This design was run with modified .lib files in place of the original ASAP7 PDK's. Gate delays, capacitances and power were changed (see the excerpt below), so these are not the results of the original ASAP7. The PDK's .lef, .gds and wire RC files are unchanged.

## src/rtl/fir_tap_mac.sv

```systemverilog
// fir_tap_mac
//
// Multiply-accumulate consumer for the FIR circular sample buffer, running in the
// 64x sample-replay clock domain. Each replayed window arrives as a burst of
// NTAP = 2**AWIDTH beats with tap 0 marked by dfirst. For each tap the block reads
// the matching coefficient from a synchronous ROM and accumulates the products.
// It emits one rounded (half up), saturated result per complete burst. A burst cut
// short by an early dfirst is dropped and reported on err_short.
//
// Ports:
//   clk         sample-replay clock
//   rst         synchronous, active-high reset; flushes the FSM and the pipeline
//   din         sample beat, signed Q1.(DWIDTH-1)
//   dvalid      din is valid this cycle; gaps are allowed anywhere in a burst
//   dfirst      with dvalid: the beat is tap 0
//   coef_addr   coefficient ROM address (combinational)
//   coef_data   coefficient ROM data, signed Q1.(CWIDTH-1), one cycle after coef_addr
//   dout        filter result, signed Q1.(DWIDTH-1); holds until the next result
//   dout_valid  one-cycle pulse, three cycles after the last tap beat
//   busy        a burst is being accepted or still travelling through the pipeline
//   err_short   one-cycle pulse, the cycle after a burst is aborted by an early dfirst

module fir_tap_mac #(
    parameter int unsigned DWIDTH   = 16,
    parameter int unsigned CWIDTH   = 16,
    parameter int unsigned AWIDTH   = 6,
    parameter int unsigned ACCWIDTH = DWIDTH + CWIDTH + AWIDTH
) (
    input  logic              clk,
    input  logic              rst,
    input  logic [DWIDTH-1:0] din,
    input  logic              dvalid,
    input  logic              dfirst,
    output logic [AWIDTH-1:0] coef_addr,
    input  logic [CWIDTH-1:0] coef_data,
    output logic [DWIDTH-1:0] dout,
    output logic              dout_valid,
    output logic              busy,
    output logic              err_short
);

    localparam int unsigned ProdWidth = DWIDTH + CWIDTH;

    typedef enum logic [0:0] {
        StIdle,
        StRun
    } state_e;

    // ------------------------------------------------------------------
    // Burst framing
    // ------------------------------------------------------------------
    state_e            state_q, state_d;
    logic [AWIDTH-1:0] tap_cnt_q, tap_cnt_d;

    logic beat_first;
    logic beat_accept;
    logic beat_abort;
    logic beat_last;

    always_comb begin
        beat_first  = dvalid && dfirst;
        beat_accept = beat_first || (dvalid && (state_q == StRun));
        // In StRun tap_cnt_q is never 0, so any dfirst there cuts a burst short.
        beat_abort  = beat_first && (state_q == StRun);
        beat_last   = dvalid && !dfirst && (state_q == StRun) && (&tap_cnt_q);
    end

    always_ff @(posedge clk) begin
        if (rst) begin
            state_q   <= StIdle;
            tap_cnt_q <= '0;
        end else begin
            state_q   <= state_d;
            tap_cnt_q <= tap_cnt_d;
        end
    end

    always_comb begin
        state_d   = state_q;
        tap_cnt_d = tap_cnt_q;
        unique case (state_q)
            StIdle: begin
                if (beat_first) begin
                    state_d   = StRun;
                    tap_cnt_d = AWIDTH'(1);
                end
            end
            StRun: begin
                if (beat_first) begin
                    // Restart: this beat is tap 0 of a fresh burst.
                    tap_cnt_d = AWIDTH'(1);
                end else if (dvalid) begin
                    if (&tap_cnt_q) begin
                        state_d   = StIdle;
                        tap_cnt_d = '0;
                    end else begin
                        tap_cnt_d = tap_cnt_q + AWIDTH'(1);
                    end
                end
            end
            default: begin
                state_d   = StIdle;
                tap_cnt_d = '0;
            end
        endcase
    end

    // Tap 0 must address coefficient 0 before tap_cnt_q has been reloaded.
    assign coef_addr = beat_first ? '0 : tap_cnt_q;

    // ------------------------------------------------------------------
    // S1: capture the beat and its flags; coef_data arrives alongside
    // ------------------------------------------------------------------
    logic              s1_valid_q;
    logic              s1_first_q;
    logic              s1_last_q;
    logic              s1_abort_q;
    logic [DWIDTH-1:0] s1_din_q;

    always_ff @(posedge clk) begin
        if (rst) begin
            s1_valid_q <= 1'b0;
            s1_first_q <= 1'b0;
            s1_last_q  <= 1'b0;
            s1_abort_q <= 1'b0;
            s1_din_q   <= '0;
        end else begin
            s1_valid_q <= beat_accept;
            s1_first_q <= beat_first;
            s1_last_q  <= beat_last;
            s1_abort_q <= beat_abort;
            if (beat_accept) begin
                s1_din_q <= din;
            end
        end
    end

    assign err_short = s1_valid_q && s1_abort_q;

    // ------------------------------------------------------------------
    // S2: signed product
    // ------------------------------------------------------------------
    logic signed [ProdWidth-1:0] din_ext;
    logic signed [ProdWidth-1:0] coef_ext;
    logic signed [ProdWidth-1:0] prod;

    // Both operands are sign-extended to the full product width, so the low
    // ProdWidth bits of the product are the exact signed result.
    always_comb begin
        din_ext  = {{CWIDTH{s1_din_q[DWIDTH-1]}}, s1_din_q};
        coef_ext = {{DWIDTH{coef_data[CWIDTH-1]}}, coef_data};
        prod     = din_ext * coef_ext;
    end

    logic                        s2_valid_q;
    logic                        s2_first_q;
    logic                        s2_last_q;
    logic signed [ProdWidth-1:0] s2_prod_q;

    always_ff @(posedge clk) begin
        if (rst) begin
            s2_valid_q <= 1'b0;
            s2_first_q <= 1'b0;
            s2_last_q  <= 1'b0;
            s2_prod_q  <= '0;
        end else begin
            s2_valid_q <= s1_valid_q;
            s2_first_q <= s1_first_q;
            s2_last_q  <= s1_last_q;
            if (s1_valid_q) begin
                s2_prod_q <= prod;
            end
        end
    end

    // ------------------------------------------------------------------
    // S3: accumulate, then round and saturate the final sum
    // ------------------------------------------------------------------
    logic signed [ACCWIDTH-1:0] acc_q, acc_d;
    logic signed [ACCWIDTH-1:0] prod_ext;
    logic signed [ACCWIDTH:0]   rnd_half;
    logic signed [ACCWIDTH:0]   rnd_sum;
    logic signed [ACCWIDTH:0]   rnd_shift;
    logic                       rnd_ovf;
    logic        [DWIDTH-1:0]   rnd_sat;

    always_comb begin
        prod_ext = {{(ACCWIDTH - ProdWidth){s2_prod_q[ProdWidth-1]}}, s2_prod_q};
        // A first-flagged beat reloads the accumulator, so back-to-back bursts
        // and the remains of an aborted burst never leak into a new sum.
        acc_d    = s2_first_q ? prod_ext : acc_q + prod_ext;

        // One guard bit keeps the half-LSB addition from wrapping.
        rnd_half              = '0;
        rnd_half[CWIDTH-2]    = 1'b1;
        rnd_sum               = {acc_d[ACCWIDTH-1], acc_d} + rnd_half;
        rnd_shift             = rnd_sum >>> (CWIDTH - 1);

        // Representable only when every bit above the output sign bit matches it.
        rnd_ovf = !((&rnd_shift[ACCWIDTH:DWIDTH-1]) || !(|rnd_shift[ACCWIDTH:DWIDTH-1]));
        if (!rnd_ovf) begin
            rnd_sat = rnd_shift[DWIDTH-1:0];
        end else if (rnd_shift[ACCWIDTH]) begin
            rnd_sat = {1'b1, {(DWIDTH - 1){1'b0}}};
        end else begin
            rnd_sat = {1'b0, {(DWIDTH - 1){1'b1}}};
        end
    end

    logic [DWIDTH-1:0] dout_q;
    logic              dout_valid_q;

    always_ff @(posedge clk) begin
        if (rst) begin
            acc_q        <= '0;
            dout_q       <= '0;
            dout_valid_q <= 1'b0;
        end else begin
            if (s2_valid_q) begin
                acc_q <= acc_d;
            end
            if (s2_valid_q && s2_last_q) begin
                dout_q       <= rnd_sat;
                dout_valid_q <= 1'b1;
            end else begin
                dout_valid_q <= 1'b0;
            end
        end
    end

    assign dout       = dout_q;
    assign dout_valid = dout_valid_q;
    assign busy       = (state_q == StRun) || s1_valid_q || s2_valid_q || dout_valid_q;

endmodule
```

## config.mk

```make
export PLATFORM = asap7
export DESIGN_NAME = fir_tap_mac
export DESIGN_NICKNAME = d
export VERILOG_FILES = /design/src/rtl/fir_tap_mac.sv
export SDC_FILE = /design/constraint.sdc
export NUM_CORES = 1
export LEC_CHECK = 0
export BUFFER_PORTS_ARGS = -buffer_cell BUFx3_ASAP7_75t_R
export CAP_MARGIN = 0
export CORE_MARGIN = 1
export CORE_UTILIZATION = 55
export CORNER = TC
export CTS_BUF_LIST = BUFx16f_ASAP7_75t_R
export CTS_CLUSTER_DIAMETER = 20
export DETAILED_ROUTE_END_ITERATION = 8
export PLACE_DENSITY = 0.79
export SLEW_MARGIN = 15
export SYNTH_ARGS = -nofsm -noshare
export SYNTH_HDL_FRONTEND = slang
export SYNTH_SLANG_ARGS = --single-unit
export TC_NLDM_LIB_FILES = /design/modified/asap7sc7p5t_AO_RVT_TT_nldm_211120.lib /design/modified/asap7sc7p5t_INVBUF_RVT_TT_nldm_220122.lib /design/modified/asap7sc7p5t_OA_RVT_TT_nldm_211120.lib /design/modified/asap7sc7p5t_SIMPLE_RVT_TT_nldm_211120.lib /design/modified/asap7sc7p5t_SEQ_RVT_TT_nldm_220123.lib
```

## constraint.sdc

```tcl
# times in ps, capacitances in fF
create_clock -name clk -period 690 [get_ports clk]
set_input_delay 34.5 -clock clk [delete_from_list [all_inputs] [get_ports clk]]
set_output_delay 34.5 -clock clk [all_outputs]
set_load 5 [all_outputs]
```

## asap7_excerpts/config.mk

```make
# From asap7/config.mk (excerpt)
# The design's config.mk overrides what is set with ?=.
export DONT_USE_CELLS          = *x1p*_ASAP7* *xp*_ASAP7*
export DONT_USE_CELLS          += SDF* ICG*
export IO_PLACER_H             ?= M4
export IO_PLACER_V             ?= M5
export PLACE_DENSITY ?= 0.60
export MIN_ROUTING_LAYER       ?= M2
export MIN_CLK_ROUTING_LAYER   ?= M4
export MAX_ROUTING_LAYER       ?= M7
```

## asap7_excerpts/tech.lef

```lef
# From asap7/lef/asap7_tech_1x_201209.lef (excerpt)
LAYER M2
  TYPE ROUTING ;
  DIRECTION HORIZONTAL ;
  WIDTH 0.018 ;
  PITCH 0.045 0.036 ;
END M2
LAYER M3
  TYPE ROUTING ;
  DIRECTION VERTICAL ;
  PITCH 0.036 ;
  WIDTH 0.018 ;
END M3
LAYER M4
  TYPE ROUTING ;
  DIRECTION HORIZONTAL ;
  PITCH 0.048 ;
  WIDTH 0.024 ;
END M4
LAYER M5
  TYPE ROUTING ;
  DIRECTION VERTICAL ;
  PITCH 0.048 ;
  WIDTH 0.024 ;
END M5
LAYER M6
  TYPE ROUTING ;
  DIRECTION HORIZONTAL ;
  PITCH 0.064 ;
  WIDTH 0.032 ;
END M6
LAYER M7
  TYPE ROUTING ;
  DIRECTION VERTICAL ;
  PITCH 0.064 ;
  WIDTH 0.032 ;
  TYPE ROUTING ;
  DIRECTION VERTICAL ;
END M7
# From asap7/lef/asap7sc7p5t_28_R_1x_220121a.lef (excerpt)
SITE asap7sc7p5t
  CLASS CORE ;
  SIZE 0.054 BY 0.270 ;
END asap7sc7p5t
```

## asap7_excerpts/setRC.tcl

```tcl
# From asap7/setRC.tcl (excerpt)
# Resistance in kohm and capacitance in fF, per um of wire. Final timing uses extracted values instead.
set_layer_rc -layer M2 -resistance 4.62311E-02 -capacitance 1.84542E-01
set_layer_rc -layer M3 -resistance 3.63251E-02 -capacitance 1.53955E-01
set_layer_rc -layer M4 -resistance 2.03083E-02 -capacitance 1.89434E-01
set_layer_rc -layer M5 -resistance 1.93005E-02 -capacitance 1.71593E-01
set_layer_rc -layer M6 -resistance 1.18619E-02 -capacitance 1.76146E-01
set_layer_rc -layer M7 -resistance 1.25311E-02 -capacitance 1.47030E-01
set_wire_rc -signal -resistance 3.23151E-02 -capacitance 1.73323E-01
set_wire_rc -clock -resistance 5.13971E-02 -capacitance 1.44549E-01
```

## asap7_excerpts/modified/cells.lib

```liberty
/* modified .lib: these are not the original PDK's values */
/* An excerpt, not the whole library; the values are the modified ones that the flow read. Cells:
   for some kinds of gate, the type with the most instances after synthesis of the first run. It
   also covers part of the worst setup path after layout of the first run. Some of that path's arcs
   have their delay table, with only the index points near the path's slews and loads. Where several
   tables fit an arc's edges, the slowest sets its delay; tables that set no delay on this path are
   left out. Further tables are examples, with their first few index points only. Units and nominal
   conditions, the same in each file, are given once. Other cells, attributes and tables are
   omitted. */
/* /design/modified/asap7sc7p5t_AO_RVT_TT_nldm_211120.lib (modified) */
library (asap7sc7p5t_AO_RVT_TT_nldm_211120) {
  delay_model : table_lookup;
  capacitive_load_unit (1,ff);
  leakage_power_unit : "1pW";
  time_unit : "1ps";
  voltage_unit : "1V";
  nom_voltage : 0.7;
  lu_table_template (delay_template_7x7_x1) {
    variable_1 : input_net_transition;
    variable_2 : total_output_net_capacitance;
  }
  cell (AO21x1_ASAP7_75t_R) {
    area : 0.08748;
    leakage_power () {
      value : 59.4532;
    }
    pin (Y) {
      direction : output;
      function : "(A1 * A2) + (B)";
    }
    pin (A1) {
      direction : input;
      capacitance : 0.683911;
    }
    pin (A2) {
      direction : input;
      capacitance : 0.701125;
    }
    pin (B) {
      direction : input;
      capacitance : 0.702007;
    }
  }
  cell (AO221x1_ASAP7_75t_R) {
    area : 0.1458;
    pin (Y) {
      direction : output;
      function : "(A1 * A2) + (B1 * B2) + (C)";
      timing () {
        related_pin : "C";
        timing_sense : positive_unate;
        timing_type : combinational;
        when : "(A1 * !A2 * B1 * !B2)";
        cell_fall (delay_template_7x7_x1) {
          index_1 ("5, 10");
          index_2 ("0.72, 1.44, 2.88");
          values ( \
            "16.7213, 18.7637, 22.1485", \
            "17.4274, 19.4787, 22.8726" \
          );
        }
      }
    }
    pin (A1) {
      direction : input;
      capacitance : 0.580449;
    }
    pin (A2) {
      direction : input;
      capacitance : 0.538255;
    }
    pin (B1) {
      direction : input;
      capacitance : 0.636938;
    }
    pin (B2) {
      direction : input;
      capacitance : 0.596493;
    }
    pin (C) {
      direction : input;
      capacitance : 0.592439;
    }
  }
}
/* /design/modified/asap7sc7p5t_INVBUF_RVT_TT_nldm_220122.lib (modified) */
library (asap7sc7p5t_INVBUF_RVT_TT_nldm_211120) {
  lu_table_template (delay_template_7x7_x1) {
    variable_1 : input_net_transition;
    variable_2 : total_output_net_capacitance;
  }
  cell (BUFx2_ASAP7_75t_R) {
    area : 0.0729;
    leakage_power () {
      value : 61.3917;
    }
    pin (Y) {
      direction : output;
      function : "A";
    }
    pin (A) {
      direction : input;
      capacitance : 0.480851;
    }
  }
  cell (BUFx3_ASAP7_75t_R) {
    area : 0.08748;
    pin (Y) {
      direction : output;
      function : "A";
      timing () {
        related_pin : "A";
        timing_sense : positive_unate;
        timing_type : combinational;
        cell_rise (delay_template_7x7_x1) {
          index_1 ("10, 20, 40");
          index_2 ("1.44, 2.88");
          values ( \
            "15.7394, 17.9429", \
            "18.7674, 20.949", \
            "23.5769, 25.8235" \
          );
        }
      }
    }
    pin (A) {
      direction : input;
      capacitance : 0.566631;
    }
  }
  cell (INVx1_ASAP7_75t_R) {
    area : 0.04374;
    leakage_power () {
      value : 18.9288;
    }
    pin (Y) {
      direction : output;
      function : "!A";
      timing () {
        related_pin : "A";
        timing_sense : negative_unate;
        timing_type : combinational;
        cell_rise (delay_template_7x7_x1) {
          index_1 ("20, 40");
          index_2 ("1.44, 2.88, 5.76");
          values ( \
            "9.31385, 12.9104, 19.7991", \
            "12.6261, 17.224, 24.3768" \
          );
        }
      }
    }
    pin (A) {
      direction : input;
      capacitance : 0.706718;
    }
  }
}
/* /design/modified/asap7sc7p5t_OA_RVT_TT_nldm_211120.lib (modified) */
library (asap7sc7p5t_OA_RVT_TT_nldm_211120) {
  lu_table_template (delay_template_7x7_x1) {
    variable_1 : input_net_transition;
    variable_2 : total_output_net_capacitance;
  }
  cell (OA211x2_ASAP7_75t_R) {
    area : 0.11664;
    leakage_power () {
      value : 83.9764;
    }
    pin (Y) {
      direction : output;
      function : "(A1 * B * C) + (A2 * B * C)";
    }
    pin (A1) {
      direction : input;
      capacitance : 0.405116;
    }
    pin (A2) {
      direction : input;
      capacitance : 0.429034;
    }
    pin (B) {
      direction : input;
      capacitance : 0.326864;
    }
    pin (C) {
      direction : input;
      capacitance : 0.335697;
    }
  }
  cell (OA21x2_ASAP7_75t_R) {
    area : 0.10206;
    pin (Y) {
      direction : output;
      function : "(A1 * B) + (A2 * B)";
      timing () {
        related_pin : "A1";
        timing_sense : positive_unate;
        timing_type : combinational;
        cell_fall (delay_template_7x7_x1) {
          index_1 ("5, 10");
          index_2 ("1.44, 2.88, 5.76");
          values ( \
            "15.747, 18.0481, 21.8338", \
            "16.5771, 18.8718, 22.6631" \
          );
        }
      }
    }
    pin (A1) {
      direction : input;
      capacitance : 0.460388;
    }
    pin (A2) {
      direction : input;
      capacitance : 0.48546;
    }
    pin (B) {
      direction : input;
      capacitance : 0.475303;
    }
  }
}
/* /design/modified/asap7sc7p5t_SIMPLE_RVT_TT_nldm_211120.lib (modified) */
library (asap7sc7p5t_SIMPLE_RVT_TT_nldm_211120) {
  lu_table_template (delay_template_7x7_x1) {
    variable_1 : input_net_transition;
    variable_2 : total_output_net_capacitance;
  }
  power_lut_template (power_template_7x7_x1) {
    variable_1 : input_transition_time;
    variable_2 : total_output_net_capacitance;
  }
  cell (AND2x2_ASAP7_75t_R) {
    area : 0.08748;
    leakage_power () {
      value : 62.9101;
    }
    pin (Y) {
      direction : output;
      function : "(A * B)";
      internal_power () {
        related_pin : "B";
        rise_power (power_template_7x7_x1) {
          index_1 ("5, 10, 20");
          index_2 ("1.44, 2.88");
          values ( \
            "0.106809, 0.111645", \
            "0.104746, 0.109529", \
            "0.10103, 0.103806" \
          );
        }
      }
    }
    pin (A) {
      direction : input;
      capacitance : 0.536492;
    }
    pin (B) {
      direction : input;
      capacitance : 0.584217;
    }
  }
  cell (AND4x1_ASAP7_75t_R) {
    area : 0.10206;
    pin (Y) {
      direction : output;
      function : "(A * B * C * D)";
      timing () {
        related_pin : "A";
        timing_sense : positive_unate;
        timing_type : combinational;
        cell_fall (delay_template_7x7_x1) {
          index_1 ("5, 10, 20");
          index_2 ("0.72, 1.44");
          values ( \
            "10.3784, 12.3438", \
            "11.7533, 13.734", \
            "14.2423, 16.2241" \
          );
        }
      }
    }
    pin (A) {
      direction : input;
      capacitance : 0.660028;
    }
    pin (B) {
      direction : input;
      capacitance : 0.613298;
    }
    pin (C) {
      direction : input;
      capacitance : 0.609727;
    }
    pin (D) {
      direction : input;
      capacitance : 0.630235;
    }
  }
  cell (FAx1_ASAP7_75t_R) {
    area : 0.20412;
    leakage_power () {
      value : 86.9975;
    }
    pin (CON) {
      direction : output;
      function : "(!A * !B) + (!A * !CI) + (!B * !CI)";
      timing () {
        related_pin : "CI";
        timing_sense : negative_unate;
        timing_type : combinational;
        when : "(A * !B)";
        cell_fall (delay_template_7x7_x1) {
          index_1 ("10, 20");
          index_2 ("2.88, 5.76");
          values ( \
            "19.6402, 31.1282", \
            "21.8662, 33.2865" \
          );
        }
      }
      internal_power () {
        related_pin : "CI";
        when : "(!A * B)";
        rise_power (power_template_7x7_x1) {
          index_1 ("5, 10");
          index_2 ("0.72, 1.44");
          values ( \
            "0.18538, 0.1861", \
            "0.184069, 0.184702" \
          );
        }
      }
    }
    pin (SN) {
      direction : output;
      function : "(A * B * !CI) + (A * !B * CI) + (!A * B * CI) + (!A * !B * !CI)";
    }
    pin (A) {
      direction : input;
      capacitance : 1.71734;
    }
    pin (B) {
      direction : input;
      capacitance : 1.87691;
    }
    pin (CI) {
      direction : input;
      capacitance : 1.40479;
    }
  }
  cell (NAND2x1_ASAP7_75t_R) {
    area : 0.08748;
    leakage_power () {
      value : 42.8807;
    }
    pin (Y) {
      direction : output;
      function : "(!A) + (!B)";
      timing () {
        related_pin : "A";
        timing_sense : negative_unate;
        timing_type : combinational;
        cell_rise (delay_template_7x7_x1) {
          index_1 ("40, 80");
          index_2 ("1.44, 2.88, 5.76");
          values ( \
            "20.2562, 25.7162, 34.9773", \
            "27.878, 35.1617, 46.6775" \
          );
        }
      }
    }
    pin (A) {
      direction : input;
      capacitance : 0.891165;
    }
    pin (B) {
      direction : input;
      capacitance : 0.891298;
    }
  }
  cell (NOR2x1_ASAP7_75t_R) {
    area : 0.08748;
    leakage_power () {
      value : 49.2377;
    }
    pin (Y) {
      direction : output;
      function : "(!A * !B)";
      timing () {
        related_pin : "A";
        timing_sense : negative_unate;
        timing_type : combinational;
        cell_rise (delay_template_7x7_x1) {
          index_1 ("5, 10");
          index_2 ("0.72, 1.44, 2.88");
          values ( \
            "5.98252, 7.79102, 11.3538", \
            "6.95173, 8.77451, 12.3558" \
          );
        }
      }
    }
    pin (A) {
      direction : input;
      capacitance : 0.941278;
    }
    pin (B) {
      direction : input;
      capacitance : 0.956149;
    }
  }
  cell (OR3x1_ASAP7_75t_R) {
    area : 0.08748;
    leakage_power () {
      value : 61.2476;
    }
    pin (Y) {
      direction : output;
      function : "(A) + (B) + (C)";
    }
    pin (A) {
      direction : input;
      capacitance : 0.567849;
    }
    pin (B) {
      direction : input;
      capacitance : 0.53094;
    }
    pin (C) {
      direction : input;
      capacitance : 0.531214;
    }
  }
  cell (OR5x1_ASAP7_75t_R) {
    area : 0.11664;
    pin (Y) {
      direction : output;
      function : "(A) + (B) + (C) + (D) + (E)";
      timing () {
        related_pin : "A";
        timing_sense : positive_unate;
        timing_type : combinational;
        cell_fall (delay_template_7x7_x1) {
          index_1 ("5, 10");
          index_2 ("0.72, 1.44, 2.88");
          values ( \
            "35.7029, 40.1124, 47.1684", \
            "36.4673, 40.8679, 47.9196" \
          );
        }
      }
    }
    pin (A) {
      direction : input;
      capacitance : 0.495995;
    }
    pin (B) {
      direction : input;
      capacitance : 0.45088;
    }
    pin (C) {
      direction : input;
      capacitance : 0.449286;
    }
    pin (D) {
      direction : input;
      capacitance : 0.449891;
    }
    pin (E) {
      direction : input;
      capacitance : 0.485706;
    }
  }
  cell (XNOR2x2_ASAP7_75t_R) {
    area : 0.16038;
    leakage_power () {
      value : 87.5187;
    }
    pin (Y) {
      direction : output;
      function : "(A * B) + (!A * !B)";
    }
    pin (A) {
      direction : input;
      capacitance : 1.08937;
    }
    pin (B) {
      direction : input;
      capacitance : 1.05319;
    }
  }
  cell (XOR2x2_ASAP7_75t_R) {
    area : 0.16038;
    pin (Y) {
      direction : output;
      function : "(A * !B) + (!A * B)";
      timing () {
        related_pin : "B";
        timing_sense : negative_unate;
        timing_type : combinational;
        when : "A";
        cell_rise (delay_template_7x7_x1) {
          index_1 ("20, 40, 80");
          index_2 ("1.44, 2.88, 5.76");
          values ( \
            "38.8716, 42.7754, 49.4799", \
            "44.9242, 48.8957, 55.5959", \
            "53.5616, 57.4633, 64.1584" \
          );
        }
      }
    }
    pin (A) {
      direction : input;
      capacitance : 1.03134;
    }
    pin (B) {
      direction : input;
      capacitance : 1.08867;
    }
  }
}
/* /design/modified/asap7sc7p5t_SEQ_RVT_TT_nldm_220123.lib (modified) */
library (asap7sc7p5t_SEQ_RVT_TT_nldm_220123) {
  lu_table_template (delay_template_7x7) {
    variable_1 : input_net_transition;
    variable_2 : total_output_net_capacitance;
  }
  power_lut_template (passive_power_template_7x1) {
    variable_1 : input_transition_time;
  }
  cell (DFFHQNx1_ASAP7_75t_R) {
    area : 0.2916;
    leakage_power () {
      value : 103.382;
    }
    pin (QN) {
      direction : output;
      function : "IQN";
      timing () {
        related_pin : "CLK";
        timing_sense : non_unate;
        timing_type : rising_edge;
        cell_rise (delay_template_7x7) {
          index_1 ("10, 20");
          index_2 ("0.72, 1.44");
          values ( \
            "52.5002, 57.7689", \
            "56.0192, 61.2894" \
          );
        }
      }
    }
    pin (CLK) {
      direction : input;
      capacitance : 0.545946;
      internal_power () {
        when : "(!D * !QN)";
        fall_power (passive_power_template_7x1) {
          index_1 ("5, 10, 20");
          values ( \
            "0.453331, 0.45062, 0.44596" \
          );
        }
      }
    }
    pin (D) {
      direction : input;
      capacitance : 0.642645;
    }
    ff (IQN,IQNN) {
      clocked_on : "CLK";
      next_state : "!D";
    }
  }
}
```

# results with the modified .lib
Word level (Yosys, flattened, before mapping)
Cells that the tools add are included.

Bits in registers: 117. Bits of input ports: 36. Word-level logic and storage cells: 55.

Add/subtract/negate cells: 3. $mul: 1. Equal/unequal tests: 2. Multiplexer cells: 15. Bitwise operators: 1. Reductions and logical operators: 19.

Operators with widths (count): $add A38 B16 Y39 const B (1); $add A38 B32 Y38 (1); $mux W38 (1); $mul A16 B16 Y32 (1); $mux W16 (2); $mux W6 (5); $pmux W6 S2 (1); $reduce_and A9 Y1 (1); $reduce_or A9 Y1 (1); $logic_and A1 B1 Y1 (8); $add A6 B1 Y6 const B (1); $reduce_and A6 Y1 (1); $logic_or A1 B1 Y1 (5); $mux W1 (5); $ne A3 B2 Y1 const B (1); $logic_not A1 Y1 (2); $ne A2 B2 Y1 const B (1); $pmux W1 S2 (1); $reduce_and A2 Y1 (1); $not A1 Y1 (1).

Logic depth before layout (Yosys ltp)
Gate-level depths: netlist of the first run.

Depth after elaboration: 7. Mapped depth: 30.

Least setup slack after synthesis of the first run
OpenSTA, ideal clock, no wires.

Path kind: reg-to-reg. Start: register s1_din_q[0]. End: register s2_prod_q[30]. Setup time: 13.9 ps. Data arrival time: 726.5 ps. Slack: -50.5 ps. Cell stages (with the launch flop): 27. Buffers on the path: 2. Cells stage by stage: DFFHQNx1 BUFx2 INVx1 BUFx2 AND2x2 XNOR2x2 FAx1 INVx1 AND2x2 FAx1 XOR2x2 FAx1 FAx1 AO21x1 AO221x1 OA211x2 OA21x2 AO211x2 AO33x2 AO221x1 AO33x2 AO221x1 AO33x2 OR5x1 AND4x1 XNOR2x2 AO21x1.

Longest elaborated chain between the ends: 1.

Ends and longest elaborated chain: from (decl) (line 118) `logic [DWIDTH-1:0] s1_din_q;`; from (signal assigned) (line 133) `s1_din_q <= din;`; $mul A16 B16 Y32 (line 152) `prod = din_ext * coef_ext;`; to (signal assigned) (line 171) `s2_prod_q <= prod;`; to (decl) (line 158) `logic signed [ProdWidth-1:0] s2_prod_q;`.

No other way between the ends. A chain may end at the register's enable or synchronous reset.

Worst setup path after layout of the first run
Start: register s1_din_q[4]. End: register s2_prod_q[30].

Same word-level chain as after synthesis.

Cells and area after synthesis of the first run, for the excerpt's cell types
Cells by type: INVx1 (count 504, area 22.045 sq um); AND2x2 (count 356, area 31.143 sq um); FAx1 (count 236, area 48.172 sq um); BUFx2 (count 191, area 13.924 sq um); NAND2x1 (count 153, area 13.384 sq um); DFFHQNx1 (count 117, area 34.117 sq um); XNOR2x2 (count 102, area 16.359 sq um); AO21x1 (count 99, area 8.661 sq um); XOR2x2 (count 82, area 13.151 sq um); NOR2x1 (count 82, area 7.173 sq um); OA211x2 (count 77, area 8.981 sq um); OR3x1 (count 59, area 5.161 sq um); OA21x2 (count 57, area 5.817 sq um); AND4x1 (count 31, area 3.164 sq um); BUFx3 (count 25, area 2.187 sq um); AO221x1 (count 19, area 2.770 sq um); OR5x1 (count 7, area 0.816 sq um); other types (33) (count 424, area 53.698 sq um); all cells (count 2621, area 290.725 sq um).

Slew, load and delay along the final worst setup path of the first run
Loads are pin plus wire capacitance. Wire resistance can move a delay away from a plain table lookup.

Path kind: reg-to-reg. Clock arrival at the launching flip-flop: 54.3 ps.

Arc by arc: DFFHQNx1 (timing arc CLK -> QN, edges rise -> rise, input wire delay 0.0 ps, input transition 10.2 ps, load 1.34 fF, arc delay 57.1 ps, output arrival 111.4 ps); INVx1 (timing arc A -> Y, edges rise -> fall, input wire delay 0.1 ps, input transition 25.5 ps, load 9.70 fF, arc delay 25.0 ps, output arrival 136.5 ps); NAND2x1 (timing arc A -> Y, edges fall -> rise, input wire delay 1.8 ps, input transition 45.3 ps, load 1.47 fF, arc delay 21.3 ps, output arrival 159.6 ps); FAx1 (timing arc CI -> SN, edges rise -> fall, input wire delay 0.1 ps, input transition 21.9 ps, load 2.17 fF, arc delay 47.1 ps, output arrival 206.8 ps); FAx1 (timing arc CI -> CON, edges fall -> rise, input wire delay 0.4 ps, input transition 47.3 ps, load 2.49 fF, arc delay 31.8 ps, output arrival 238.9 ps); FAx1 (timing arc CON -> SN, edges rise -> fall, input wire delay 0.0 ps, input transition 45.7 ps, load 2.00 fF, arc delay 18.8 ps, output arrival 257.8 ps); XOR2x2 (timing arc B -> Y, edges fall -> rise, input wire delay 0.2 ps, input transition 44.4 ps, load 2.14 fF, arc delay 47.8 ps, output arrival 305.7 ps); AND3x1 (timing arc C -> Y, edges rise -> rise, input wire delay 0.1 ps, input transition 16.8 ps, load 1.22 fF, arc delay 20.7 ps, output arrival 326.6 ps); BUFx3 (timing arc A -> Y, edges rise -> rise, input wire delay 0.1 ps, input transition 13.2 ps, load 1.99 fF, arc delay 17.5 ps, output arrival 344.1 ps); FAx1 (timing arc B -> SN, edges rise -> fall, input wire delay 0.1 ps, input transition 9.6 ps, load 0.84 fF, arc delay 27.8 ps, output arrival 372.1 ps); INVx1 (timing arc A -> Y, edges fall -> rise, input wire delay 0.1 ps, input transition 20.7 ps, load 1.51 fF, arc delay 9.5 ps, output arrival 381.7 ps); FAx1 (timing arc CI -> CON, edges rise -> fall, input wire delay 0.1 ps, input transition 11.3 ps, load 3.09 fF, arc delay 20.7 ps, output arrival 402.5 ps); [5 not listed]; OA211x2 (timing arc B -> Y, edges fall -> fall, input wire delay 0.4 ps, input transition 13.4 ps, load 0.47 fF, arc delay 23.3 ps, output arrival 506.9 ps); OA21x2 (timing arc A1 -> Y, edges fall -> fall, input wire delay 0.0 ps, input transition 8.0 ps, load 1.73 fF, arc delay 16.7 ps, output arrival 523.6 ps); AO211x2 (timing arc C -> Y, edges fall -> fall, input wire delay 0.1 ps, input transition 8.2 ps, load 1.87 fF, arc delay 13.8 ps, output arrival 537.6 ps); AO33x2 (timing arc B1 -> Y, edges fall -> fall, input wire delay 0.3 ps, input transition 7.3 ps, load 1.48 fF, arc delay 22.0 ps, output arrival 559.8 ps); AO221x1 (timing arc C -> Y, edges fall -> fall, input wire delay 0.1 ps, input transition 8.9 ps, load 1.37 fF, arc delay 19.1 ps, output arrival 579.0 ps); AO33x2 (timing arc B1 -> Y, edges fall -> fall, input wire delay 0.1 ps, input transition 9.5 ps, load 1.57 fF, arc delay 22.4 ps, output arrival 601.6 ps); AO221x1 (timing arc C -> Y, edges fall -> fall, input wire delay 0.2 ps, input transition 9.1 ps, load 2.30 fF, arc delay 21.3 ps, output arrival 623.1 ps); AO33x2 (timing arc B1 -> Y, edges fall -> fall, input wire delay 0.2 ps, input transition 13.4 ps, load 1.89 fF, arc delay 23.6 ps, output arrival 646.9 ps); OR5x1 (timing arc A -> Y, edges fall -> fall, input wire delay 0.1 ps, input transition 9.8 ps, load 0.76 fF, arc delay 36.7 ps, output arrival 683.7 ps); AND4x1 (timing arc A -> Y, edges fall -> fall, input wire delay 0.1 ps, input transition 15.7 ps, load 1.05 fF, arc delay 14.0 ps, output arrival 697.8 ps); XNOR2x2 (timing arc B -> Y, edges fall -> rise, input wire delay 0.1 ps, input transition 8.0 ps, load 0.75 fF, arc delay 28.4 ps, output arrival 726.2 ps); AO21x1 (timing arc A2 -> Y, edges rise -> rise, input wire delay 0.1 ps, input transition 9.7 ps, load 0.75 fF, arc delay 10.5 ps, output arrival 736.7 ps).

Data arrival time: 736.8 ps. Data required time: 728.2 ps. Slack: -8.6 ps.

# results with the modified .lib
==> results.yml, run 1 <==
outcome:
  status: "finished with violations"
  violations: "setup timing"
detailed_routing:
  drt.antenna.violating_nets: 0
  total_via_count_in_the_routed_design: 20800
  detail_route.wl_per_cell_um: 2.03
  drc_errors: 0
  wirelength_routed_um: 5730
  drt_iter0_markers: 500
  vias_per_cell: 7.38
  detail_route.first_pass.iterations: 6
synth:
  synth-seq-area-share: 0.117
  synth_seq_cells: 117
  synth.yosys.warnings: 1
  syn-instance-count: 2621
  synth_top_flop_cell: "DFFHQNx1_ASAP7_75t_R"
  synthTopCellsByCount: "INVx1_ASAP7_75t_R, AND2x2_ASAP7_75t_R, FAx1_ASAP7_75t_R"
  synth_top_area_frac: 0.166
  syn_avg_cell_area_um2: 0.111
  post_synth_num_cell_types: 50
  synth_simple_gate_area_frac: 0.273
  synth.most_common_cell: "INVx1_ASAP7_75t_R"
  post_synth_xor_area_fraction: 0.108
  area_of_the_mapped_netlist_um2: 291
  yosys.area_share.adder: 0.187
  synth_fp_nets: 2893
  synth_top_area_cell: "FAx1_ASAP7_75t_R"
  async_reset_ff_frac: 0
  synth_compound_area_frac: 0.175
  synth_comb_area_leader: "simple AND/OR/NAND/NOR gates"
  synth_top_cells_by_area: "FAx1_ASAP7_75t_R, DFFHQNx1_ASAP7_75t_R, AND2x2_ASAP7_75t_R, INVx1_ASAP7_75t_R, XNOR2x2_ASAP7_75t_R"
power_and_ir_drop:
  netSwitchingFraction: 0.473
  combPwrFrac: 0.779
  net-switching-power_mw: 1.13
  pleak_nw: 128
  sequentialPowerShare: 0.088
  share_clk_of_total_power: 0.133
  power-per-cell-area_mw_per_mm2: 7840
  vdd_drop_max_mv: 5.26
  power.internal_mw: 1.26
  post-layout-total-power_mw: 2.39
critical_path:
  crit_required_ps: 728
  path_max_fanout: 12
  critical_path_sink_type: "flop"
  minimum_setup_slack_among_reg_to_reg_paths_ps: -9
  reg2reg_to: "s2_prod_q[30]"
  ff2ff_path_depth: 26
  regToRegStartpoint: "s1_din_q[4]"
  worst-endpoint-arrival_ps: 737
  critPathLaunchType: "flop"
  setup.worst_path.class: "reg2reg"
die:
  floorplan.core_area_um2: 521
  die_height_um: 25.0
  io_pins: 61
  core.rowCount: 84
  initial_core_util: 0.559
  die_width_um: 25.0
  dieArea_um2: 625
global_routing:
  first_global_vias: 19600
  grt_first_pass_wirelength_um: 9330
  grt_use_total: 0.113
  grt_overflow_total: 0
  maximum_number_of_pins_on_one_net_before_global_route_repair: 64
clock_tree:
  ctsHtreeMaxLevel: 4
  path_clk_slew_ps: 10
  clock_sinks: 117
  cts_made_buffers: 17
  clock-root-buffer: "BUFx16f_ASAP7_75t_R"
  tritoncts_clock_tree: "done"
  cts.path.max_buffers: 2
  worst_skew_pair.late_latency_ps: 58
timing:
  max_slew.worst_pin.slew_ps: 201
  finalWorstSetupSlack_ps: -8.56
  fmax_mhz: 1430
  skew_ps: 9.96
  maxSlewHeadroom: 0.373
  finalWorstPathRequiredPeriod_ps: 699
  report.final.slew_viol_count: 0
  rsz0062_at_grt: "true"
  post-route-period-util: 1.01
  hold_viol: 0
  timing.final.setup_violations: 4
  worst_hold_check_slack_ps: 4.38
placed_design:
  hpwlAfterDp_um: 4690
  dpl_worst_slack_ps: -21.2
  gp_routability_congestion: 0.594
  buffer_ports.inserted: 60
  numPlacedInstances: 2725
layout:
  finalNetCount: 2906
  fin_util: 0.587
  area_growth_syn_to_layout_pct: 5.03
  antenna_cells_inserted: 0
  drive_above_1_share: 0.405
  fillerInstances: 2475
  layoutNonFillerInstCount: 2815
min_path:
  hold_path_startpoint: "din[0]"
  min_path_type: "in2reg"
  hold_path_depth: 2
  hold_path_end: "s1_din_q[0]"
job:
  max_cap_violations: 0
[cell type report]
| cell class | instances | area, um^2 | area share |
|---|---|---|---|
| multi-input cells | 1766 | 216 | 0.707 |
| flip-flops and latches | 117 | 34.2 | 0.112 |
| inverters | 504 | 22.1 | 0.0723 |
| repair buffers | 228 | 20.2 | 0.0661 |
| clock buffers | 22 | 7.06 | 0.0231 |
| well taps | 168 | 4.90 | 0.0160 |
| clock inverters | 10 | 0.991 | 0.00325 |
[critical path, stage by stage (launching register included)]
cell	delay, ps
DFFHQNx1_ASAP7_75t_R	57
INVx1_ASAP7_75t_R	25
NAND2x1_ASAP7_75t_R	21
FAx1_ASAP7_75t_R	47
FAx1_ASAP7_75t_R	51
XOR2x2_ASAP7_75t_R	48
AND3x1_ASAP7_75t_R	21
BUFx3_ASAP7_75t_R	17
FAx1_ASAP7_75t_R	28
INVx1_ASAP7_75t_R	10
FAx1_ASAP7_75t_R	34
BUFx3_ASAP7_75t_R	22
NAND2x1_ASAP7_75t_R	9
AO21x1_ASAP7_75t_R	15
AO221x1_ASAP7_75t_R	20
OA211x2_ASAP7_75t_R	23
OA21x2_ASAP7_75t_R	17
AO211x2_ASAP7_75t_R	14
AO33x2_ASAP7_75t_R	22
AO221x1_ASAP7_75t_R	19
AO33x2_ASAP7_75t_R	22
AO221x1_ASAP7_75t_R	21
AO33x2_ASAP7_75t_R	24
OR5x1_ASAP7_75t_R	37
AND4x1_ASAP7_75t_R	14
XNOR2x2_ASAP7_75t_R	28
AO21x1_ASAP7_75t_R	10
[placed cells by master (no fill, tap or decap), types with 29 or more instances in the layout]
| cell type | n |
|---|---|
| AND4x1_ASAP7_75t_R | 29 |
| NOR2x1_ASAP7_75t_R | 82 |
| AOI21x1_ASAP7_75t_R | 30 |
| AND2x2_ASAP7_75t_R | 355 |
| INVx1_ASAP7_75t_R | 504 |
| OR2x2_ASAP7_75t_R | 38 |
| NAND2x1_ASAP7_75t_R | 153 |
| MAJx2_ASAP7_75t_R | 47 |
| BUFx3_ASAP7_75t_R | 199 |
| FAx1_ASAP7_75t_R | 236 |
| OA21x2_ASAP7_75t_R | 57 |
| XNOR2x2_ASAP7_75t_R | 102 |
| AO21x1_ASAP7_75t_R | 99 |
| OR3x1_ASAP7_75t_R | 59 |
| DFFHQNx1_ASAP7_75t_R | 114 |
| OA211x2_ASAP7_75t_R | 77 |
| AND3x1_ASAP7_75t_R | 106 |
| XOR2x2_ASAP7_75t_R | 82 |
[state kept, by name, summed over array words and instances, names as in the netlist]
register / cells
acc_q: 38
s2_prod_q: 32
dout: 16
s1_din_q: 16
tap_cnt_q: 6
dout_valid: 1
s1_abort_q: 1
s1_first_q: 1
s1_last_q: 1
s1_valid_q: 1
s2_first_q: 1
s2_last_q: 1
s2_valid_q: 1
state_q: 1
[stage by stage]
stage	cell area, um^2	setup TNS, ps
4_1_cts	304	-6.00
5_1_grt	305	-94.0
2_1_floorplan	291	-101
6_report	305	-20.5
3_5_place_dp	292	-87.2
3_3_place_gp	292	-38.3
[power by group through the flow]
stage	combinational, mW	clock, mW	sequential, mW
after floorplan	1.63	0	0.189
after detailed placement	1.81	0	0.213
final	1.87	0.319	0.210
after global placement	1.78	0	0.212
after global routing	1.96	0.329	0.211
after CTS	1.85	0.321	0.209
[timing repair]
| action | in CTS | in global routing |
|---|---|---|
| endpoints found under the hold margin | 19 | 0 |
| pin swaps | 25 | 21 |
| hold buffers | 20 | 0 |
| setup buffers | 19 | 19 |
| resized for setup | 3 | 1 |
| setup endpoints to repair | 7 | 7 |
[cells by family (layout without fill, tap and decap cells)]
kind of cell / count (synthesis) / count (layout)
and+or+nand+nor: 870 / 870
xor gates and xnor gates: 194 / 194
adders and majority gates: 283 / 283
DFF: 117 / 117
buffers and inverters: 738 / 764
AOI/OAI and AO/OA: 419 / 419
[routing by layer]
metal / vias to the layer above / wire length [um] / GRT usage
M5: 0 / 102 / 0.0186
M4: 89 / 602 / 0.0259
M2: 11600 / 1920 / 0.248
M6: 0 / 0 / 0
M7: - / 0 / 0
M1: 7715 / - / -
M3: 1318 / 3110 / 0.252
[worst max path at each step]
stage | startpoint | endpoint | slack [ps] | cells past startpoint
6_report | s1_din_q[4] | s2_prod_q[30] | -9 | 26
5_1_grt | s1_din_q[2] | s2_prod_q[30] | -25 | 27
4_1_cts | s1_din_q[3] | s2_prod_q[30] | -6 | 27
3_5_place_dp | s1_din_q[4] | s2_prod_q[25] | -21 | 24
3_3_place_gp | s1_din_q[4] | s2_prod_q[27] | -11 | 24
2_1_floorplan | s1_din_q[2] | s2_prod_q[30] | -37 | 25
(Power assumes the default switching activity.)
==> inputs of run 2 (changes only) <==
--- a/config.mk
+++ b/config.mk
@@ -5,9 +5,8 @@
 export SDC_FILE = /design/constraint.sdc
 export NUM_CORES = 1
 export LEC_CHECK = 0
-export BUFFER_PORTS_ARGS = -buffer_cell BUFx3_ASAP7_75t_R
+export BUFFER_PORTS_ARGS = -buffer_cell BUFx2_ASAP7_75t_R
 export CAP_MARGIN = 0
-export CORE_MARGIN = 1
 export CORE_UTILIZATION = 55
 export CORNER = TC
 export CTS_BUF_LIST = BUFx16f_ASAP7_75t_R
# results with the modified .lib
==> results.yml, run 2 (synthesized netlist as in run 1, its figures left out) <==
critical_path:
  worst-endpoint-arrival_ps: 742
  critPathLaunchType: "flop"
  setup.worst_path.class: "reg2reg"
  crit_required_ps: 737
  minimum_setup_slack_among_reg_to_reg_paths_ps: -5
  path_max_fanout: 4
  critical_path_sink_type: "flop"
die:
  floorplan.core_area_um2: 521
  die_height_um: 25.0
  io_pins: 61
  die_width_um: 25.0
  initial_core_util: 0.559
  core.rowCount: 84
  dieArea_um2: 625
power_and_ir_drop:
  pleak_nw: 126
  vdd_drop_max_mv: 4.28
  power.internal_mw: 1.24
  net-switching-power_mw: 1.14
  combPwrFrac: 0.789
  power-per-cell-area_mw_per_mm2: 7830
  post-layout-total-power_mw: 2.37
  share_clk_of_total_power: 0.123
  sequentialPowerShare: 0.088
  netSwitchingFraction: 0.479
detailed_routing:
  detail_route.wl_per_cell_um: 2.04
  total_via_count_in_the_routed_design: 20600
  detail_route.first_pass.iterations: 4
  drt_iter0_markers: 640
  drc_errors: 0
  vias_per_cell: 7.31
  drt.antenna.violating_nets: 0
  wirelength_routed_um: 5740
placed_design:
  placed_cell_area_um2: 292
  buffer_ports.inserted: 60
  hpwlAfterDp_um: 4730
  gp_routability_congestion: 0.604
  numPlacedInstances: 2733
  dpl_worst_slack_ps: -31.1
layout:
  antenna_cells_inserted: 0
  largest_register_ffs: 38
  finalNetCount: 2902
  layout.cell_area.non_filler_um2: 303
  area_growth_syn_to_layout_pct: 4.36
  largest_registers: "acc_q x38, s2_prod_q x32"
  fillerInstances: 2458
  layoutNonFillerInstCount: 2811
  drive_above_1_share: 0.404
  multiInputGateArea_um2: 216
  layout.cells.most_common_list: "INVx1_ASAP7_75t_R, AND2x2_ASAP7_75t_R, FAx1_ASAP7_75t_R"
  seq_area_um2: 34.2
  final_common_cell: "INVx1_ASAP7_75t_R"
  registers.top_by_ff_count: "acc_q"
global_routing:
  grt_first_pass_wirelength_um: 9410
  first_global_vias: 19700
  grt_use_total: 0.115
  grt_overflow_total: 0
  m2_usage: 0.251
  global_route.peak_usage_layer: "M3"
  global_route.usage.m3: 0.255
  gr-usage-m4: 0.0257
  maximum_number_of_pins_on_one_net_before_global_route_repair: 103
outcome:
  status: "finished with violations"
  violations: "setup timing"
clock_tree:
  tritoncts_clock_tree: "done"
  ctsHtreeMaxLevel: 4
  cts_made_buffers: 17
  clock-root-buffer: "BUFx16f_ASAP7_75t_R"
  path_clk_slew_ps: 13
  cts.path.max_buffers: 2
  worst_skew_pair.late_latency_ps: 63
  clock_sinks: 117
timing:
  report.final.slew_viol_count: 0
  maxSlewHeadroom: 0.314
  hold_viol: 0
  max_slew.worst_pin.slew_ps: 219
  fmax_mhz: 1440
  rsz0062_at_grt: "true"
  post-route-period-util: 1.01
  finalWorstSetupSlack_ps: -5.01
  skew_ps: 13.0
  finalWorstPathRequiredPeriod_ps: 695
  timing.final.setup_violations: 1
min_path:
  min_path_type: "in2reg"
job:
  max_cap_violations: 0
==> run 2: worst paths after layout <==
kind	depth (start not counted)	start	end
worst max-delay path	26	s1_din_q[2]	s2_prod_q[30]
worst min-delay path	2	din[15]	s1_din_q[15]
worst max register to register	26	s1_din_q[2]	s2_prod_q[30]
worst min register to register	1	s1_last_q	s2_last_q
==> run 2: routing by layer <==
metal | vias to the layer above | wire length (um)
M6 | 0 | 0
M7 | - | 0
M5 | 2 | 107
M2 | 11400 | 1890
M4 | 104 | 614
M3 | 1341 | 3120
M1 | 7705 | -
==> run 2: critical path, cell delays in order (launching register included) <==
cell                  delay (ps)
DFFHQNx1_ASAP7_75t_R          56
INVx1_ASAP7_75t_R             16
AND2x2_ASAP7_75t_R            19
XNOR2x2_ASAP7_75t_R           36
XNOR2x2_ASAP7_75t_R           32
FAx1_ASAP7_75t_R              44
XOR2x2_ASAP7_75t_R            41
AND3x1_ASAP7_75t_R            15
OR2x2_ASAP7_75t_R             24
XOR2x2_ASAP7_75t_R            37
FAx1_ASAP7_75t_R              35
BUFx3_ASAP7_75t_R             22
FAx1_ASAP7_75t_R              15
AO21x1_ASAP7_75t_R            16
AO221x1_ASAP7_75t_R           20
OA211x2_ASAP7_75t_R           24
OA21x2_ASAP7_75t_R            17
AO211x2_ASAP7_75t_R           14
AO33x2_ASAP7_75t_R            22
AO221x1_ASAP7_75t_R           19
AO33x2_ASAP7_75t_R            22
AO221x1_ASAP7_75t_R           21
AO33x2_ASAP7_75t_R            25
OR5x1_ASAP7_75t_R             36
AND4x1_ASAP7_75t_R            14
XNOR2x2_ASAP7_75t_R           29
AO21x1_ASAP7_75t_R            11
==> run 2: stage by stage <==
stage                     setup TNS [ps]   util  hold WS [ps]
final                              -5.01  0.583          2.67
after global routing               -69.8  0.583         0.619
after CTS                          -7.15  0.580          1.61
after detailed placement            -120  0.561          42.8
after global placement             -44.6  0.561          42.7
after floorplan                     -101      -          38.5
==> run 2: repair_timing <==
item / CTS / global route
resized for setup: 3 / 5
hold buffers: 16 / 0
endpoints found under the hold margin: 16 / 0
setup endpoints to repair: 7 / 5
setup buffers: 17 / 13
pin swaps: 31 / 11
==> run 2: layout make-up <==
class / count / area share
timing repair buffer: 224 / 0.0627
clock inverter: 14 / 0.00485
inverter: 504 / 0.0729
tap: 168 / 0.0161
multi-input combinational: 1766 / 0.712
clock buffer: 18 / 0.0190
sequential: 117 / 0.113
==> run 2: power groups by stage <==
stage | clock network, mW | registers, mW | logic [mW]
after floorplan | 0 | 0.189 | 1.63
after global placement | 0 | 0.212 | 1.79
after detailed placement | 0 | 0.213 | 1.82
after CTS | 0.295 | 0.209 | 1.85
after global routing | 0.303 | 0.210 | 1.96
final | 0.293 | 0.209 | 1.87
==> inputs of run 3 (changes only) <==
--- a/config.mk
+++ b/config.mk
@@ -7,12 +7,12 @@
 export LEC_CHECK = 0
 export BUFFER_PORTS_ARGS = -buffer_cell BUFx2_ASAP7_75t_R
 export CAP_MARGIN = 0
-export CORE_UTILIZATION = 55
+export CORE_UTILIZATION = 58
 export CORNER = TC
 export CTS_BUF_LIST = BUFx16f_ASAP7_75t_R
 export CTS_CLUSTER_DIAMETER = 20
 export DETAILED_ROUTE_END_ITERATION = 8
-export PLACE_DENSITY = 0.79
+export PLACE_DENSITY = 0.82
 export SLEW_MARGIN = 15
 export SYNTH_ARGS = -nofsm -noshare
 export SYNTH_HDL_FRONTEND = slang
# results with the modified .lib
==> results.yml, run 3 (synthesized netlist as in run 1, its figures left out) <==
timing:
  report.final.slew_viol_count: 0
  fmax_mhz: 1450
  maxSlewHeadroom: 0.363
  post-route-period-util: 0.998
  hold_viol: 0
  skew_ps: 15.9
  max_slew.worst_pin.slew_ps: 204
  finalWorstPathRequiredPeriod_ps: 689
  rsz0062_at_grt: "true"
  timing.final.setup_violations: 0
layout:
  area_growth_syn_to_layout_pct: 4.59
  largest_registers: "acc_q x38, s2_prod_q x32"
  fillerInstances: 2308
  largest_register_ffs: 38
  final_common_cell: "INVx1_ASAP7_75t_R"
  drive_above_1_share: 0.406
  layoutNonFillerInstCount: 2814
  registers.top_by_ff_count: "acc_q"
  layout.cell_area.non_filler_um2: 304
  layout.cells.most_common_list: "INVx1_ASAP7_75t_R, AND2x2_ASAP7_75t_R, FAx1_ASAP7_75t_R"
  fin_util: 0.614
  antenna_cells_inserted: 0
  finalNetCount: 2909
detailed_routing:
  drt.antenna.violating_nets: 0
  total_via_count_in_the_routed_design: 20700
  vias_per_cell: 7.35
  wirelength_routed_um: 5700
  m3_wirelength_um: 3110
  detail_route.wl_per_cell_um: 2.03
  dr_wl_m4_um: 628
  m2Wirelength_um: 1870
  drc_errors: 0
  drt_iter0_markers: 516
  detail_route.first_pass.iterations: 4
clock_tree:
  tritoncts_clock_tree: "done"
  path_clk_slew_ps: 11
  ctsHtreeMaxLevel: 4
  clock-root-buffer: "BUFx16f_ASAP7_75t_R"
  cts_made_buffers: 17
  worst_skew_pair.late_latency_ps: 63
  clock_sinks: 117
  cts.path.max_buffers: 2
die:
  core.rowCount: 82
  io_pins: 61
  dieArea_um2: 595
  initial_core_util: 0.587
  die_width_um: 24.4
  floorplan.core_area_um2: 495
  die_height_um: 24.4
critical_path:
  timing.critical_path.slowest_cell_delay_ps: 58
  critPathLaunchType: "flop"
  cp_max_stage_cell: "DFFHQNx1_ASAP7_75t_R"
  path_max_fanout: 6
  critPathBufInv: 4
  critical_path_sink_type: "flop"
  timing.critical_path.mode_cell: "XNOR2x2_ASAP7_75t_R"
  setup.worst_path.class: "reg2reg"
  worst-endpoint-arrival_ps: 736
  crit_family: "XOR/XNOR gates"
  crit_required_ps: 737
outcome:
  status: "complete, no violations"
global_routing:
  first_global_vias: 19700
  grt_overflow_total: 0
  grt_first_pass_wirelength_um: 9310
  maximum_number_of_pins_on_one_net_before_global_route_repair: 69
  grt_use_total: 0.118
power_and_ir_drop:
  power-per-cell-area_mw_per_mm2: 7830
  vdd_drop_max_mv: 4.73
  pleak_nw: 126
  post-layout-total-power_mw: 2.38
job:
  max_cap_violations: 0
placed_design:
  hpwlAfterDp_um: 4680
  gp_routability_congestion: 0.598
  buffer_ports.inserted: 60
  placed_cell_area_um2: 292
  numPlacedInstances: 2724
min_path:
  min_path_type: "in2reg"
==> run 3: cell types whose count changed in the layout (fill, tap and decap cells not counted), sizes merged <==
cell,change
BUF,+10
CKINVDC,-1
INV,-2
==> run 3: path summary, 6_finish.rpt <==
| kind | from | to | slack [ps] | cells past startpoint |
|---|---|---|---|---|
| setup reg to reg | s1_din_q[3] | s2_prod_q[30] | 1 | 26 |
| setup / recovery | s1_din_q[3] | s2_prod_q[30] | 1 | 26 |
| hold / removal | rst | tap_cnt_q[4] | 6 | 2 |
| hold reg to reg | s1_last_q | s2_last_q | 42 | 1 |
==> run 3: timing repair <==
item	in CTS	in global routing
cloned	0	0
endpoints found under the setup margin	7	6
endpoints found under the hold margin	17	0
setup buffers	22	19
hold buffers	17	0
resized for setup	5	2
pin swaps	26	30
==> run 3: final cells by class <==
cell class,count,area [um^2],share of cell area
multi-input cells,1766,216,0.710
flip-flops and latches,117,34.2,0.112
inverters,504,22.1,0.0727
repair buffers,231,19.6,0.0643
clock buffers,21,6.74,0.0222
well taps,164,4.78,0.0157
clock inverters,11,0.700,0.00230
==> run 3: power breakdown <==
part | internal (mW) | switching [mW] | leakage (nW) | total (mW)
clock | 0.193 | 0.111 | 5.08 | 0.304
sequential | 0.178 | 0.0312 | 11.7 | 0.210
combinational | 0.883 | 0.983 | 110 | 1.87
==> run 3: routing by layer <==
metal,track usage,vias to the layer above,part of all wire
M1,-,7718,-
M2,0.260,11600,0.33
M3,0.267,1311,0.55
M4,0.0231,91,0.11
M5,0.0188,0,0.017
M6,0,0,0
M7,0,-,0
==> run 3: metrics by stage <==
step                      hold WS (ps)  setup TNS [ps]  setup slack (ps)
after detailed placement          43.0           -62.6             -19.5
final                             5.98               0              1.37
after global placement            42.8           -15.7             -5.65
after CTS                         3.28           -10.9             -9.96
after global routing              8.01           -33.0             -14.5
after floorplan                   38.5            -101             -37.0
